==> src/rtl/sipo_pkg.sv <==
// rtl/sipo_pkg.sv - shared types and defaults for the sipo_deser deserializer
package sipo_pkg;

    typedef enum logic {
        IDLE  = 1'b0,
        SHIFT = 1'b1
    } sipo_state_t;

    localparam int SIPO_DEF_WIDTH = 8;

endpackage

==> src/rtl/sipo_deser_if.sv <==
// rtl/sipo_deser_if.sv - serial input and parallel handshake bundle for sipo_deser
// Signals:
//   si, si_en, start    serial bit, bit qualifier, frame start
//   po, po_valid        parallel word and its valid flag
//   po_ready            consumer accepts po
//   busy, overrun       frame in progress, sticky dropped-word flag
//   ovr_clr             clears overrun
// The slave modport is the deserializer side; master is the driving side.
interface sipo_deser_if
    import sipo_pkg::*;
#(
    parameter int WIDTH = SIPO_DEF_WIDTH
);

    logic             si;
    logic             si_en;
    logic             start;
    logic [WIDTH-1:0] po;
    logic             po_valid;
    logic             po_ready;
    logic             busy;
    logic             overrun;
    logic             ovr_clr;

    modport slave (
        input  si, si_en, start, po_ready, ovr_clr,
        output po, po_valid, busy, overrun
    );

    modport master (
        output si, si_en, start, po_ready, ovr_clr,
        input  po, po_valid, busy, overrun
    );

endinterface

==> src/rtl/sipo_shreg.sv <==
// rtl/sipo_shreg.sv - shift register and bit counter for sipo_deser
// Ports:
//   clk, reset   clock and synchronous active-high reset
//   load         take si as bit 0 of a new word, counter restarts at 1
//   shift        append si to the current word
//   si           serial bit
//   word         assembled word including the bit sampled this cycle
//   done         the bit sampled this cycle completes the word
module sipo_shreg #(
    parameter int WIDTH     = 8,
    parameter bit MSB_FIRST = 1'b1
) (
    input  logic             clk,
    input  logic             reset,
    input  logic             load,
    input  logic             shift,
    input  logic             si,
    output logic [WIDTH-1:0] word,
    output logic             done
);

    localparam int CW = $clog2(WIDTH + 1);

    logic [WIDTH-1:0] sh;
    logic [WIDTH-1:0] sh_next;
    logic [CW-1:0]    cnt;

    // word is the next register value so the holding register can capture
    // the completed word on the same edge that samples its last bit.
    always_comb begin
        sh_next = sh;
        if (load) begin
            if (MSB_FIRST) sh_next = {{(WIDTH-1){1'b0}}, si};
            else           sh_next = {si, {(WIDTH-1){1'b0}}};
        end else if (shift) begin
            if (MSB_FIRST) sh_next = {sh[WIDTH-2:0], si};
            else           sh_next = {si, sh[WIDTH-1:1]};
        end
    end

    assign word = sh_next;
    assign done = shift && !load && (cnt == CW'(WIDTH - 1));

    always_ff @(posedge clk) begin
        if (reset) begin
            sh  <= '0;
            cnt <= '0;
        end else if (load) begin
            sh  <= sh_next;
            cnt <= CW'(1);
        end else if (shift) begin
            sh  <= sh_next;
            cnt <= done ? '0 : cnt + 1'b1;
        end
    end

endmodule

==> src/rtl/sipo_deser.sv <==
// rtl/sipo_deser.sv - serial-in parallel-out deserializer with buffered valid/ready output
// Ports:
//   clk, reset   clock and synchronous active-high reset
//   bus          sipo_deser_if slave: si/si_en/start in, po/po_valid/po_ready
//                handshake, busy and sticky overrun with ovr_clr
module sipo_deser
    import sipo_pkg::*;
#(
    parameter int WIDTH     = SIPO_DEF_WIDTH,
    parameter bit MSB_FIRST = 1'b1
) (
    input  logic         clk,
    input  logic         reset,
    sipo_deser_if.slave  bus
);

    sipo_state_t      state;
    sipo_state_t      state_next;
    logic             load;
    logic             shift;
    logic             done;
    logic [WIDTH-1:0] word;

    logic [WIDTH-1:0] po_q;
    logic             po_valid_q;
    logic             busy_q;
    logic             overrun_q;

    sipo_shreg #(
        .WIDTH     (WIDTH),
        .MSB_FIRST (MSB_FIRST)
    ) u_shreg (
        .clk   (clk),
        .reset (reset),
        .load  (load),
        .shift (shift),
        .si    (bus.si),
        .word  (word),
        .done  (done)
    );

    // busy is registered off the next state so it tracks SHIFT without a
    // combinational path, and stays high when completion meets a new start.
    always_ff @(posedge clk) begin
        if (reset) begin
            state  <= IDLE;
            busy_q <= 1'b0;
        end else begin
            state  <= state_next;
            busy_q <= (state_next == SHIFT);
        end
    end

    always_comb begin
        state_next = state;
        if (load)      state_next = SHIFT;
        else if (done) state_next = IDLE;
    end

    // A start strobe restarts the frame from either state; bits outside a
    // frame are ignored.
    always_comb begin
        load  = bus.si_en && bus.start;
        shift = bus.si_en && !bus.start && (state == SHIFT);
    end

    always_ff @(posedge clk) begin
        if (reset) begin
            po_q       <= '0;
            po_valid_q <= 1'b0;
            overrun_q  <= 1'b0;
        end else begin
            if (done) begin
                if (!po_valid_q || bus.po_ready) begin
                    po_q       <= word;
                    po_valid_q <= 1'b1;
                end
            end else if (po_valid_q && bus.po_ready) begin
                po_valid_q <= 1'b0;
            end

            // a drop in the same cycle as a clear leaves the flag set
            if (done && po_valid_q && !bus.po_ready) overrun_q <= 1'b1;
            else if (bus.ovr_clr)                    overrun_q <= 1'b0;
        end
    end

    assign bus.po       = po_q;
    assign bus.po_valid = po_valid_q;
    assign bus.busy     = busy_q;
    assign bus.overrun  = overrun_q;

endmodule

==> src/flat_wrapper.sv <==
// flat-port wrapper written by rule: the top's interface ports become plain ports
module sipo_deser_flat import sipo_pkg::*;
#(
    parameter int WIDTH     = SIPO_DEF_WIDTH,
    parameter bit MSB_FIRST = 1'b1
)
  (clk, reset, bus_si, bus_si_en, bus_start, bus_po_ready, bus_ovr_clr, bus_po, bus_po_valid, bus_busy, bus_overrun);
  sipo_deser_if #(.WIDTH(WIDTH)) bus_i ();
  input  logic clk;
  input  logic reset;
  input wire logic [$bits(bus_i.si)-1:0] bus_si;
  input wire logic [$bits(bus_i.si_en)-1:0] bus_si_en;
  input wire logic [$bits(bus_i.start)-1:0] bus_start;
  input wire logic [$bits(bus_i.po_ready)-1:0] bus_po_ready;
  input wire logic [$bits(bus_i.ovr_clr)-1:0] bus_ovr_clr;
  output wire logic [$bits(bus_i.po)-1:0] bus_po;
  output wire logic [$bits(bus_i.po_valid)-1:0] bus_po_valid;
  output wire logic [$bits(bus_i.busy)-1:0] bus_busy;
  output wire logic [$bits(bus_i.overrun)-1:0] bus_overrun;
  assign bus_i.si = bus_si;
  assign bus_i.si_en = bus_si_en;
  assign bus_i.start = bus_start;
  assign bus_i.po_ready = bus_po_ready;
  assign bus_i.ovr_clr = bus_ovr_clr;
  assign bus_po = bus_i.po;
  assign bus_po_valid = bus_i.po_valid;
  assign bus_busy = bus_i.busy;
  assign bus_overrun = bus_i.overrun;
  sipo_deser #(.WIDTH(WIDTH), .MSB_FIRST(MSB_FIRST)) u_core (.clk(clk), .reset(reset), .bus(bus_i));
endmodule
==> config.mk <==
export PLATFORM = ihp-sg13g2
export DESIGN_NAME = sipo_deser_flat
export DESIGN_NICKNAME = d
export VERILOG_FILES = /design/src/rtl/sipo_pkg.sv /design/src/rtl/sipo_deser_if.sv /design/src/rtl/sipo_shreg.sv /design/src/rtl/sipo_deser.sv /design/src/flat_wrapper.sv
export SDC_FILE = /design/constraint.sdc
export NUM_CORES = 1
export LEC_CHECK = 0
export ABC_AREA = 1
export BUFFER_PORTS_ARGS = -buffer_cell sg13g2_buf_2
export CORE_AREA = 20 20 96 99
export CTS_CLUSTER_DIAMETER = 80
export CTS_CLUSTER_SIZE = 6
export DETAILED_ROUTE_END_ITERATION = 8
export DIE_AREA = 0 0 116 119
export PLACE_DENSITY_LB_ADDON = 0.08
export REMOVE_ABC_BUFFERS = 1
export SLEW_MARGIN = 5
export SYNTH_ARGS = -nofsm -noshare
export SYNTH_HDL_FRONTEND = slang
export SYNTH_SLANG_ARGS = --single-unit
==> constraint.sdc <==
create_clock -name clk -period 1.8 [get_ports clk]
set_input_delay 0.09 -clock clk [delete_from_list [all_inputs] [get_ports clk]]
set_output_delay 0.09 -clock clk [all_outputs]
set_load 0.005 [all_outputs]
# After elaboration in Yosys (flattened, before gate mapping)
# Index checks and enable logic that the tools add are counted.
# totals
out_inout_bits	11
inputBits	7
reg_bits	23
word_cells	44
# op_classes
n_eq_ne	2
n_mux	14
n_reduce_logical	20
n_addsub	1
# ops
op	n
two-way mux 8 bit	4
two-way mux 1 bit	9
logical AND 1 bit	8
nonzero test 2 bit	4
adder 4 x 1 -> 4 bit (second input constant)	1
equality test 4 x 3 -> 1 bit (second input constant)	1
zero test 1 bit	4
two-way mux 4 bit	1
AND reduction 2 bit	2
inequality test 2 bit (second input constant)	1
OR reduction 2 bit	1
logical OR 1 bit	1

# Depth between registers and ports, before layout
# Gate-level depths: netlist of run 1.
# logic_depth
ltp_word	8
depth_mapped	7
ltp_nobuf	7

# Modules after synthesis
# From an unflattened synthesis of run 1, not the netlist that was laid out.
# hier_totals
cells_unflattened	134
hier_area_um2	2043.0
# modules_own_cells
module	cells_each	seq_area_each_um2	n_inst	area_each_um2
sipo_shreg	66	587.9	1	1045.1
sipo_deser	68	538.9	1	997.9

# Worst setup path after synthesis of run 1
# No wires, ideal clock.
# synth_path
kind	register to register
start	reg u_core.u_shreg.cnt[0]
end	reg u_core.po_q[0], in the netlist u_core.bus.po[0]
stages_incl_launch_ff	7
setup_time_ns	0.119
required_ns	1.681
synth_period_minus_slack_ns	0.854
setup_slack_ns	0.946
n_path_buf	1
arrival_time_ns	0.735
path_cell_list	dfrbpq_1 -> nand2_2 -> nor3_2 -> nand3_1 -> buf_4 -> nand2b_2 -> nor2b_2
# synth_via
elab_chain_len	3
# synth_rtl
item	line	text
start: declaration	sipo_shreg.sv:26	logic [CW-1:0] cnt;
start signal: assignment	sipo_shreg.sv:53	cnt <= done ? '0 : cnt + 1'b1;
equality test 4 x 3 -> 1 bit	sipo_shreg.sv:42	assign done = shift && !load && (cnt == CW'(WIDTH - 1));
logical AND 1 bit	sipo_shreg.sv:42	
AND reduction 2 bit (no source line)	n/a	
end signal: assignment	sipo_deser.sv:75	po_q <= word;
end: declaration	sipo_deser.sv:24	logic [WIDTH-1:0] po_q;
# No other way between the ends.
# A chain may end at the register's enable or synchronous reset.

# Worst setup path in the final report of run 1
# layout_path
start	reg u_core.u_shreg.cnt[0]
end	reg u_core.po_q[2], in the netlist u_core.bus.po[2]
# The elaborated chain is that of the path after synthesis.

==> impl_metrics.sql, run 1 <==
INSERT INTO impl_metrics (metric_group, metric, value, unit) VALUES
('critical_path', 'worstReg2RegEnd', 'u_core.bus.po[2]$_SDFFE_PP0P_', ''),
('logic_synthesis', 'synth_compound_area_frac', '0.07121', ''),
('clock_network', 'cts_inserted_buffers', '5', ''),
('detailed_routing', 'drcViolationCount', '0', ''),
('flow_run', 'drv.max_cap_violation_count', '0', ''),
('timing', 'slew_violations', '0', ''),
('clock_network', 'tritoncts', 'done', ''),
('final_layout', 'final_design_area_no_fill', '2315', 'µm²'),
('place', 'placement.cell_area', '2232', 'µm²'),
('timing', 'final.setup.tns', '0', 'ps'),
('global_route', 'antenna_violations_before_repair', '0', ''),
('floorplan', 'floorplan.tapcells', '0', ''),
('logic_synthesis', 'ys_ff_latch', '22', ''),
('timing', 'worst_clock_skew', '2.355', 'ps'),
('global_route', 'gr_usage_total', '0.03201', ''),
('timing', 'setup_violations', '0', ''),
('timing', 'finalCriticalPeriod', '1181', 'ps'),
('critical_path', 'cp_common_cell', 'sg13g2_nand2_2', ''),
('final_layout', 'layout.nets', '169', ''),
('detailed_routing', 'drt_wl_total', '2996', 'µm'),
('logic_synthesis', 'simple_gate_share_of_the_synthesized_area', '0.3130', ''),
('logic_synthesis', 'synth-xor-area-share', '0', ''),
('critical_path', 'ff2ff_setup_slack', '620', 'ps'),
('detailed_routing', 'wl_per_cell', '18.49', 'µm'),
('global_route', 'first_global_vias', '859', ''),
('clock_network', 'clock_tree.buffer_depth', '2', ''),
('place', 'buffer_ports.inserted', '17', ''),
('logic_synthesis', 'syn_avg_cell_area', '16.55', 'µm²'),
('critical_path', 'startpoint_type_of_the_worst_setup_path', 'flop', ''),
('clock_network', 'sink_count', '22', ''),
('critical_path', 'path_class', 'reg -> reg', ''),
('logic_synthesis', 'synth.yosys.warnings', '1', ''),
('final_layout', 'nFillCells', '390', ''),
('critical_path', 'critical_path.reg2reg.startpoint', 'u_core.u_shreg.cnt[0]$_SDFFE_PP0P_', ''),
('power_and_ir_drop', 'ir_drop', '4125', 'µV'),
('final_layout', 'inserted_diodes', '0', ''),
('floorplan', 'io_pins', '18', ''),
('critical_path', 'slowest_delay', '230', 'ps'),
('place', 'place_hpwl', '2353', 'µm'),
('critical_path', 'crit_fanout', '8', ''),
('critical_path', 'crit_chain', 'nand2_2 -> nor3_2 -> nand3_1 -> buf_1 -> nand2b_2 -> nand2_2 -> nor2_2', ''),
('floorplan', 'die_height', '119', 'µm'),
('detailed_routing', 'number_of_nets_with_antenna_violations_after_routing', '0', ''),
('timing', 'max_slew.worst_pin.slew', '228.4', 'ps'),
('clock_network', 'clk_pin_slew_worst_paths', '40', 'ps'),
('timing', 'hold_violations', '0', ''),
('timing', 'rsz_0062_raised_after_global_routing', 'no', ''),
('final_layout', 'commonest_non_fill_non_tap_cells_in_the_layout', 'sg13g2_dfrbpq_1 (22), sg13g2_tiehi (22), sg13g2_buf_2 (17)', ''),
('logic_synthesis', 'share_of_cell_area_taken_by_muxes_after_synthesis', '0', ''),
('critical_path', 'worst-endpoint-arrival', '1250', 'ps'),
('final_layout', 'areaGrowthSynthToFinish', '19.59', '%'),
('place', 'dp_slack', '617.8', 'ps'),
('timing', 'timing.fmax', '0.8470', 'GHz'),
('clock_network', 'worst_skew_pair.late_latency', '190', 'ps'),
('critical_path', 'worst_ep_required_time', '1870', 'ps'),
('floorplan', 'die_w', '116', 'µm'),
('critical_path', 'timing.critical_path.slowest_stage_cell', 'sg13g2_dfrbpq_1', ''),
('clock_network', 'postCtsResizedCells', '0', ''),
('detailed_routing', 'route.detailed.vias_per_inst', '4.840', ''),
('logic_synthesis', 'synth.distinct_cells', '24', ''),
('min_path', 'holdCritPathClass', 'in -> reg', ''),
('timing', 'relSlewSlack', '0.9089', ''),
('detailed_routing', 'drt-pass1-iter-count', '4', ''),
('outcome', 'outcome', 'completed', ''),
('timing', 'setup_ws', '619.4', 'ps'),
('timing', 'timing.hold.ws', '106.4', 'ps'),
('timing', 'post-route-period-util', '0.6559', ''),
('min_path', 'hold_end', 'u_core.bus.overrun$_SDFFE_PP0P_', ''),
('floorplan', 'floorplan.initialDensity', '0.3377', ''),
('power_and_ir_drop', 'powerDensity', '394.6', 'nW/µm²'),
('critical_path', 'worstRegToRegCells', '7', '');
==> power breakdown <==
| group | switching [mW] | internal [mW] |
|---|---|---|
| Clock | 0.108 | 0.106 |
| Sequential | 0.00272 | 0.665 |
| Combinational | 0.0220 | 0.00972 |
| Total | 0.132 | 0.781 |
==> Yosys cell counts (all sizes together) <==
master / n / area (µm²)
o21ai: 8 / 72.58
a21oi: 6 / 54.43
dfrbpq: 22 / 1078
nand2: 21 / 177.8
inv: 12 / 67.13
a22oi: 1 / 10.85
tiehi: 1 / 7.258
nand2b: 8 / 99.79
nand4: 3 / 32.66
nor3: 2 / 25.40
nor4: 1 / 10.89
nand3: 1 / 9.072
and2: 5 / 45.36
nor2b: 3 / 34.47
buf: 4 / 39.92
nor2: 19 / 170.6
==> flip-flops by register name, summed over array words and instances, names as in the netlist <==
signal,flops
u_core.bus.overrun,1
u_core.bus.po,8
u_core.bus.po_valid,1
u_core.state,1
u_core.u_shreg.cnt,4
u_core.u_shreg.sh,7
==> worst max-delay path, delay by kind of cell, from the launching register on <==
family / cells / cell delay (ps)
flops: 1 / 230
buf+inv: 1 / 230
simple gates: 6 / 600
==> worst max-delay path by stage <==
| stage | from | to | slack, ps | depth (start not counted) |
|---|---|---|---|---|
| 5_1_grt | u_core.u_shreg.cnt[0]$_SDFFE_PP0P_ | u_core.bus.po[2]$_SDFFE_PP0P_ | 480 | 7 |
| 3_3_place_gp | u_core.u_shreg.cnt[0]$_SDFFE_PP0P_ | u_core.bus.po[5]$_SDFFE_PP0P_ | 630 | 7 |
| 3_5_place_dp | u_core.u_shreg.cnt[0]$_SDFFE_PP0P_ | u_core.bus.po[5]$_SDFFE_PP0P_ | 620 | 7 |
| 4_1_cts | u_core.u_shreg.cnt[0]$_SDFFE_PP0P_ | u_core.bus.po[5]$_SDFFE_PP0P_ | 610 | 7 |
| 6_report | u_core.u_shreg.cnt[0]$_SDFFE_PP0P_ | u_core.bus.po[2]$_SDFFE_PP0P_ | 620 | 7 |
| 2_1_floorplan | u_core.state$_SDFFE_PP0P_ | u_core.bus.po[1]$_SDFFE_PP0P_ | 590 | 6 |
==> through the flow <==
stage	power, mW	cells
final	0.9136	162
after global routing	0.9428	162
after CTS	0.9245	162
after detailed placement	0.7082	155
after global placement	0.7083	155
after floorplan	0.6947	134
==> cell families (layout without fill, tap and decap cells) <==
| group | after synthesis | in the layout |
|---|---|---|
| simple gates | 63 | 63 |
| flops | 22 | 22 |
| compound gates | 15 | 15 |
| other cells | 1 | 22 |
| buf+inv | 16 | 40 |
==> area by class of cell <==
class                   count  area (µm²)  area share
repair buffers             21       183.3     0.07915
flip-flops and latches     22        1078      0.4655
tie cells                  22       159.7     0.06897
clock inverters             2       10.89    0.004702
inverters                  12       67.13     0.02900
multi-input cells          78       743.9      0.3213
clock buffers               5       72.58     0.03135
==> routing by layer <==
layer   wire (µm)  global-route usage
Metal3       1341             0.05373
Metal4         30                   0
Metal2       1624             0.07741
Metal5          0                   0
Note: power is estimated with default switching activity, not from simulation.
==> run 2: changes to the inputs <==
- clock period: 1.8 -> 1.2 ns (I/O delays scaled with it)
==> run 2 against run 1 <==
Effect of this change:
- critical path depth unchanged
- sequential power increased by 50%
- design area increased by 0.39%
- utilization increased by 0.16 points
- critical path type unchanged
- critical endpoint unchanged
==> impl_metrics.sql, run 2 (synthesis results as in run 1) <==
INSERT INTO impl_metrics (metric_group, metric, value, unit) VALUES
('timing', 'final.setup.tns', '0', 'ps'),
('detailed_routing', 'drt_wl_total', '3040', 'µm'),
('critical_path', 'cp_common_cell', 'sg13g2_nor2_2', ''),
('critical_path', 'worst-endpoint-arrival', '1100', 'ps'),
('timing', 'setup_ws', '176.6', 'ps'),
('power_and_ir_drop', 'powerDensity', '592.6', 'nW/µm²'),
('clock_network', 'clk_pin_slew_worst_paths', '50', 'ps'),
('critical_path', 'worst_ep_required_time', '1280', 'ps'),
('detailed_routing', 'wl_per_cell', '18.65', 'µm'),
('power_and_ir_drop', 'power.total', '1.377', 'mW'),
('final_layout', 'inserted_diodes', '0', ''),
('floorplan', 'core_region_area', '5734', 'µm²'),
('floorplan', 'floorplan.initialDensity', '0.3377', ''),
('critical_path', 'worstRegToRegCells', '7', ''),
('timing', 'post-route-period-util', '0.8529', ''),
('final_layout', 'areaGrowthSynthToFinish', '20.06', '%'),
('critical_path', 'setup.worst_path.start', 'u_core.state$_SDFFE_PP0P_', ''),
('detailed_routing', 'drt-pass1-iter-count', '3', ''),
('clock_network', 'worst_skew_pair.late_latency', '190', 'ps'),
('timing', 'rsz_0062_raised_after_global_routing', 'no', ''),
('critical_path', 'slowest_delay', '210', 'ps'),
('clock_network', 'postCtsResizedCells', '0', ''),
('global_route', 'grt_overflow_total', '0', ''),
('final_layout', 'nFillCells', '383', ''),
('clock_network', 'ctsHtreeMaxLevel', '2', ''),
('detailed_routing', 'drcViolationCount', '0', ''),
('detailed_routing', 'route.detailed.vias_per_inst', '4.742', ''),
('place', 'gp_congestion', '0.5104', ''),
('floorplan', 'die_w', '116', 'µm'),
('timing', 'drv_fanout', '0', ''),
('timing', 'hold_violations', '0', ''),
('detailed_routing', 'drt_iter0_markers', '25', ''),
('floorplan', 'std_cell_rows', '20', ''),
('min_path', 'hold_start', 'bus_ovr_clr', ''),
('min_path', 'hold_end', 'u_core.bus.overrun$_SDFFE_PP0P_', ''),
('power_and_ir_drop', 'ir_drop', '2717', 'µV'),
('place', 'buffer_ports.inserted', '17', ''),
('global_route', 'grt_max_degree', '9', ''),
('floorplan', 'die_height', '119', 'µm'),
('critical_path', 'critical_path.reg2reg.startpoint', 'u_core.state$_SDFFE_PP0P_', ''),
('flow_run', 'drv.max_cap_violation_count', '0', ''),
('critical_path', 'path_class', 'reg -> reg', ''),
('clock_network', 'clock_tree.buffer_depth', '2', ''),
('critical_path', 'crit_chain', 'nand2_2 -> nor2_2 -> buf_1 -> nand2_1 -> o21ai_1 -> nor2_2 -> nor2_2', ''),
('timing', 'slew_violations', '0', ''),
('clock_network', 'cts_inserted_buffers', '5', ''),
('final_layout', 'fraction_of_final_layout_cells_with_drive_strength_greater_than_1', '0.2945', ''),
('global_route', 'antenna_violations_before_repair', '0', ''),
('clock_network', 'clock-root-buffer', 'sg13g2_buf_4', ''),
('clock_network', 'postCtsSetupRepairBufs', '0', ''),
('global_route', 'gr_usage_total', '0.03365', ''),
('clock_network', 'sink_count', '22', ''),
('timing', 'relSlewSlack', '0.9242', ''),
('critical_path', 'worst_path_dominant_cell_family', 'simple AND/OR/NAND/NOR gates', ''),
('timing', 'finalCriticalPeriod', '1023', 'ps'),
('timing', 'setup_violations', '0', ''),
('global_route', 'first_pass_grt_wire_length', '4888', 'µm'),
('critical_path', 'crit_fanout', '7', ''),
('place', 'place_hpwl', '2360', 'µm'),
('floorplan', 'io_pins', '18', ''),
('critical_path', 'number_of_buffers_and_inverters_on_the_critical_path', '1', ''),
('detailed_routing', 'route.vias.total', '773', ''),
('timing', 'max_slew.worst_pin.slew', '190.1', 'ps'),
('floorplan', 'floorplan.tapcells', '0', ''),
('clock_network', 'tritoncts', 'done', ''),
('final_layout', 'max_reg_flops', '8', ''),
('outcome', 'outcome', 'completed', ''),
('detailed_routing', 'number_of_nets_with_antenna_violations_after_routing', '0', ''),
('critical_path', 'timing.critical_path.slowest_stage_cell', 'sg13g2_dfrbpq_1', ''),
('critical_path', 'startpoint_type_of_the_worst_setup_path', 'flop', ''),
('timing', 'worst_clock_skew', '3.262', 'ps'),
('place', 'dp_slack', '186.5', 'ps'),
('min_path', 'holdCritPathClass', 'in -> reg', ''),
('floorplan', 'floorplan.die_area', '13800', 'µm²'),
('final_layout', 'layout.nets', '170', ''),
('power_and_ir_drop', 'total_leakage_power', '218.3', 'nW'),
('timing', 'timing.fmax', '0.9771', 'GHz'),
('final_layout', 'commonest_non_fill_non_tap_cells_in_the_layout', 'sg13g2_dfrbpq_1 (22), sg13g2_tiehi (22), sg13g2_buf_2 (18)', ''),
('clock_network', 'cts_hold_buffers', '0', ''),
('critical_path', 'worstReg2RegEnd', 'u_core.bus.po[2]$_SDFFE_PP0P_', ''),
('critical_path', 'ff2ff_setup_slack', '180', 'ps'),
('critical_path', 'crit_cells', '7', ''),
('critical_path', 'worstSetupEndpointType', 'flop', ''),
('global_route', 'first_global_vias', '815', ''),
('min_path', 'min_path_cells', '3', '');
[run 2: cell types whose count changed in the layout (fill, tap and decap cells not counted)]
cell	change
sg13g2_buf_2	+1
[run 2: final cells by class]
type                    count  area (µm²)  share of cell area
flip-flops and latches     22        1078              0.4637
multi-input cells          78       743.9              0.3201
repair buffers             22       192.3             0.08275
tie cells                  22       159.7             0.06870
clock buffers               5       72.58             0.03123
inverters                  12       67.13             0.02888
clock inverters             2       10.89            0.004684
[run 2: per-stage QoR]
stage	utilization	instances	hold WS (ps)	cell area, µm²
2_1_floorplan	-	134	112.7	2048
3_3_place_gp	0.3908	156	267.7	2241
3_5_place_dp	0.3908	156	273.1	2241
4_1_cts	0.4054	163	63.42	2324
5_1_grt	0.4054	163	78.05	2324
6_report	0.4054	163	71.22	2324
[run 2: worst max path at each step]
stage,slack [ps],endpoint
floorplan,-7,u_core.bus.po[1]$_SDFFE_PP0P_
global placement,190,u_core.bus.po[2]$_SDFFE_PP0P_
detailed placement,190,u_core.bus.po[2]$_SDFFE_PP0P_
CTS,160,u_core.bus.po[2]$_SDFFE_PP0P_
global route,80,u_core.bus.po[2]$_SDFFE_PP0P_
finish,180,u_core.bus.po[2]$_SDFFE_PP0P_
[run 2: layer usage]
metal | global-route usage | routed length, µm | vias up
Metal4 | 0 | 4 | 0
Metal5 | 0 | 0 | -
Metal3 | 0.05297 | 1352 | 2
Metal2 | 0.08625 | 1684 | 311
Metal1 | - | - | 460
[run 2: report_power, final]
part | switching [mW] | internal (mW)
combinational | 0.0330 | 0.0146
sequential | 0.00385 | 0.998
clock | 0.169 | 0.159
[run 2: worst register-to-register path, stage by stage (launching register included)]
cell             delay (ps)
sg13g2_dfrbpq_1         210
sg13g2_nand2_2           90
sg13g2_nor2_2           120
sg13g2_buf_1            190
sg13g2_nand2_1           80
sg13g2_o21ai_1           90
sg13g2_nor2_2            80
sg13g2_nor2_2            50
==> run 3: changes to the inputs <==
--- a/config.mk
+++ b/config.mk
@@ -15,2 +15,3 @@
 export PLACE_DENSITY_LB_ADDON = 0.08
+export RECOVER_POWER = 25
 export REMOVE_ABC_BUFFERS = 1
==> constraint.sdc (replaced) <==
create_clock -name clk -period 0.95 [get_ports clk]
set_input_delay 0.0475 -clock clk [delete_from_list [all_inputs] [get_ports clk]]
set_output_delay 0.0475 -clock clk [all_outputs]
set_load 0.05 [all_outputs]
==> run 3 against run 2 <==
Effect of this change:
- critical path depth is the same
- sequential share of layout area is 2.0 points lower
- power increased by 27%
- clock power is 23% higher
- largest cell class unchanged
- largest power group unchanged
==> impl_metrics.sql, run 3 (synthesis results as in run 1) <==
INSERT INTO impl_metrics (metric_group, metric, value, unit) VALUES
('clock_network', 'sink_count', '22', ''),
('clock_network', 'clk_pin_slew_worst_paths', '40', 'ps'),
('detailed_routing', 'wl_per_cell', '18.42', 'µm'),
('clock_network', 'clock_tree.buffer_depth', '2', ''),
('global_route', 'first_global_vias', '887', ''),
('clock_network', 'worst_skew_pair.late_latency', '190', 'ps'),
('final_layout', 'inserted_diodes', '0', ''),
('final_layout', 'mostFrequentLayoutCell', 'sg13g2_tiehi', ''),
('floorplan', 'die_w', '116', 'µm'),
('global_route', 'grt_max_degree', '9', ''),
('detailed_routing', 'drt-pass1-iter-count', '4', ''),
('floorplan', 'floorplan.tapcells', '0', ''),
('global_route', 'grt_overflow_total', '0', ''),
('timing', 'max_slew.worst_pin.slew', '220.1', 'ps'),
('clock_network', 'clock-root-buffer', 'sg13g2_buf_4', ''),
('detailed_routing', 'drt_iter0_markers', '21', ''),
('place', 'buffer_ports.inserted', '17', ''),
('final_layout', 'commonest_non_fill_non_tap_cells_in_the_layout', 'sg13g2_tiehi (22), sg13g2_dfrbpq_1 (19), sg13g2_buf_2 (17)', ''),
('final_layout', 'final_design_area_no_fill', '2442', 'µm²'),
('timing', 'rsz_0062_raised_after_global_routing', 'yes', ''),
('timing', 'timing.fmax', '1.057', 'GHz'),
('global_route', 'antenna_violations_before_repair', '0', ''),
('timing', 'drv_fanout', '0', ''),
('critical_path', 'worst_ep_required_time', '1020', 'ps'),
('final_layout', 'seq_area', '1083', 'µm²'),
('critical_path', 'crit_fanout', '3', ''),
('min_path', 'min_path_cells', '3', ''),
('timing', 'finalCriticalPeriod', '945.8', 'ps'),
('critical_path', 'worst-endpoint-arrival', '1020', 'ps'),
('global_route', 'first_pass_grt_wire_length', '5169', 'µm'),
('outcome', 'outcome', 'completed', ''),
('place', 'place_hpwl', '2427', 'µm'),
('detailed_routing', 'route.detailed.vias_per_inst', '4.897', ''),
('floorplan', 'core_region_area', '5734', 'µm²'),
('detailed_routing', 'drcViolationCount', '0', ''),
('timing', 'hold_violations', '0', ''),
('final_layout', 'max_reg_flops', '8', ''),
('timing', 'relSlewSlack', '0.9122', ''),
('place', 'gp_congestion', '0.5101', ''),
('floorplan', 'floorplan.die_area', '13800', 'µm²'),
('final_layout', 'areaGrowthSynthToFinish', '26.15', '%'),
('final_layout', 'fraction_of_final_layout_cells_with_drive_strength_greater_than_1', '0.3029', ''),
('detailed_routing', 'drt_wl_total', '3223', 'µm'),
('detailed_routing', 'route.vias.total', '857', ''),
('power_and_ir_drop', 'ir_drop', '11740', 'µV'),
('timing', 'worst_clock_skew', '2.552', 'ps'),
('critical_path', 'worstRegToRegCells', '7', ''),
('power_and_ir_drop', 'powerDensity', '713.7', 'nW/µm²'),
('floorplan', 'io_pins', '18', ''),
('min_path', 'holdCritPathClass', 'in -> reg', ''),
('critical_path', 'worstSetupEndpointType', 'flop', ''),
('floorplan', 'die_height', '119', 'µm'),
('timing', 'post-route-period-util', '0.9956', ''),
('clock_network', 'tritoncts', 'done', ''),
('floorplan', 'floorplan.initialDensity', '0.3377', ''),
('critical_path', 'ff2ff_setup_slack', '4', 'ps'),
('final_layout', 'multi_input_area', '754.8', 'µm²'),
('place', 'placement.cell_area', '2286', 'µm²'),
('detailed_routing', 'number_of_nets_with_antenna_violations_after_routing', '0', ''),
('timing', 'final.setup.tns', '0', 'ps'),
('clock_network', 'cts_inserted_buffers', '5', ''),
('global_route', 'gr_usage_total', '0.03476', ''),
('floorplan', 'std_cell_rows', '20', ''),
('final_layout', 'layout.nets', '182', ''),
('timing', 'slew_violations', '0', ''),
('clock_network', 'ctsHtreeMaxLevel', '2', ''),
('critical_path', 'path_class', 'reg -> reg', ''),
('power_and_ir_drop', 'total_leakage_power', '210.4', 'nW'),
('flow_run', 'drv.max_cap_violation_count', '0', ''),
('final_layout', 'nFillCells', '386', ''),
('timing', 'setup_violations', '0', ''),
('critical_path', 'startpoint_type_of_the_worst_setup_path', 'flop', '');
[run 3: cell count changes in the layout (fill, tap and decap cells not counted), sizes merged]
cell and delta:
buf +12
[run 3: repair_timing]
action,4_1_cts,5_1_grt
setup buffers,2,5
pin swaps,2,5
endpoints found under the setup margin,1,13
gates resized for setup,1,7
hold buffers,0,0
[run 3: path summary, 6_finish.rpt]
| kind | start | end |
|---|---|---|
| max | u_core.u_shreg.cnt[1]$_SDFFE_PP0P_ | u_core.bus.po[1]$_SDFFE_PP0P_ |
| min reg2reg | u_core.u_shreg.cnt[3]$_SDFFE_PP0P_ | u_core.u_shreg.cnt[3]$_SDFFE_PP0P_ |
| min | bus_ovr_clr | u_core.bus.overrun$_SDFFE_PP0P_ |
| max reg2reg | u_core.u_shreg.cnt[1]$_SDFFE_PP0P_ | u_core.bus.po[1]$_SDFFE_PP0P_ |
[run 3: per-layer routing]
metal	wire (µm)	global-route usage
Metal3	1403	0.05755
Metal4	63	0
Metal2	1756	0.08519
Metal5	0	0
[run 3: critical path: stages (launching register included)]
cell             delay [ps]
sg13g2_dfrbpq_2         190
sg13g2_nand2_2           60
sg13g2_nor3_2           130
sg13g2_nand3_1          180
sg13g2_buf_2            130
sg13g2_nand2b_1          40
sg13g2_nand2_1           40
sg13g2_nor2_1            50
[run 3: metrics by stage]
stage	hold WS, ps	cells	util	power (mW)	setup slack, ps
after floorplan	100.2	134	-	1.321	-442.3
after global placement	258.4	161	0.3987	1.349	73.85
after detailed placement	262.5	161	0.3987	1.349	13.88
after CTS	55.21	170	0.4177	1.761	0.8904
after global routing	62.96	175	0.4259	1.813	-78.89
final	63.14	175	0.4259	1.743	4.226
[run 3: cell type report]
type	instances	share of cell area
Sequential cell	22	0.4435
Timing Repair Buffer	34	0.1204
Clock inverter	2	0.004458
Tie cell	22	0.06538
Inverter	12	0.02749
Clock buffer	5	0.02972
Multi-Input combinational cell	78	0.3091
[run 3: where the power goes]
part           switching [mW]  internal (mW)
clock network           0.203          0.200
logic                  0.0495         0.0237
registers             0.00366           1.26
total                   0.256           1.49
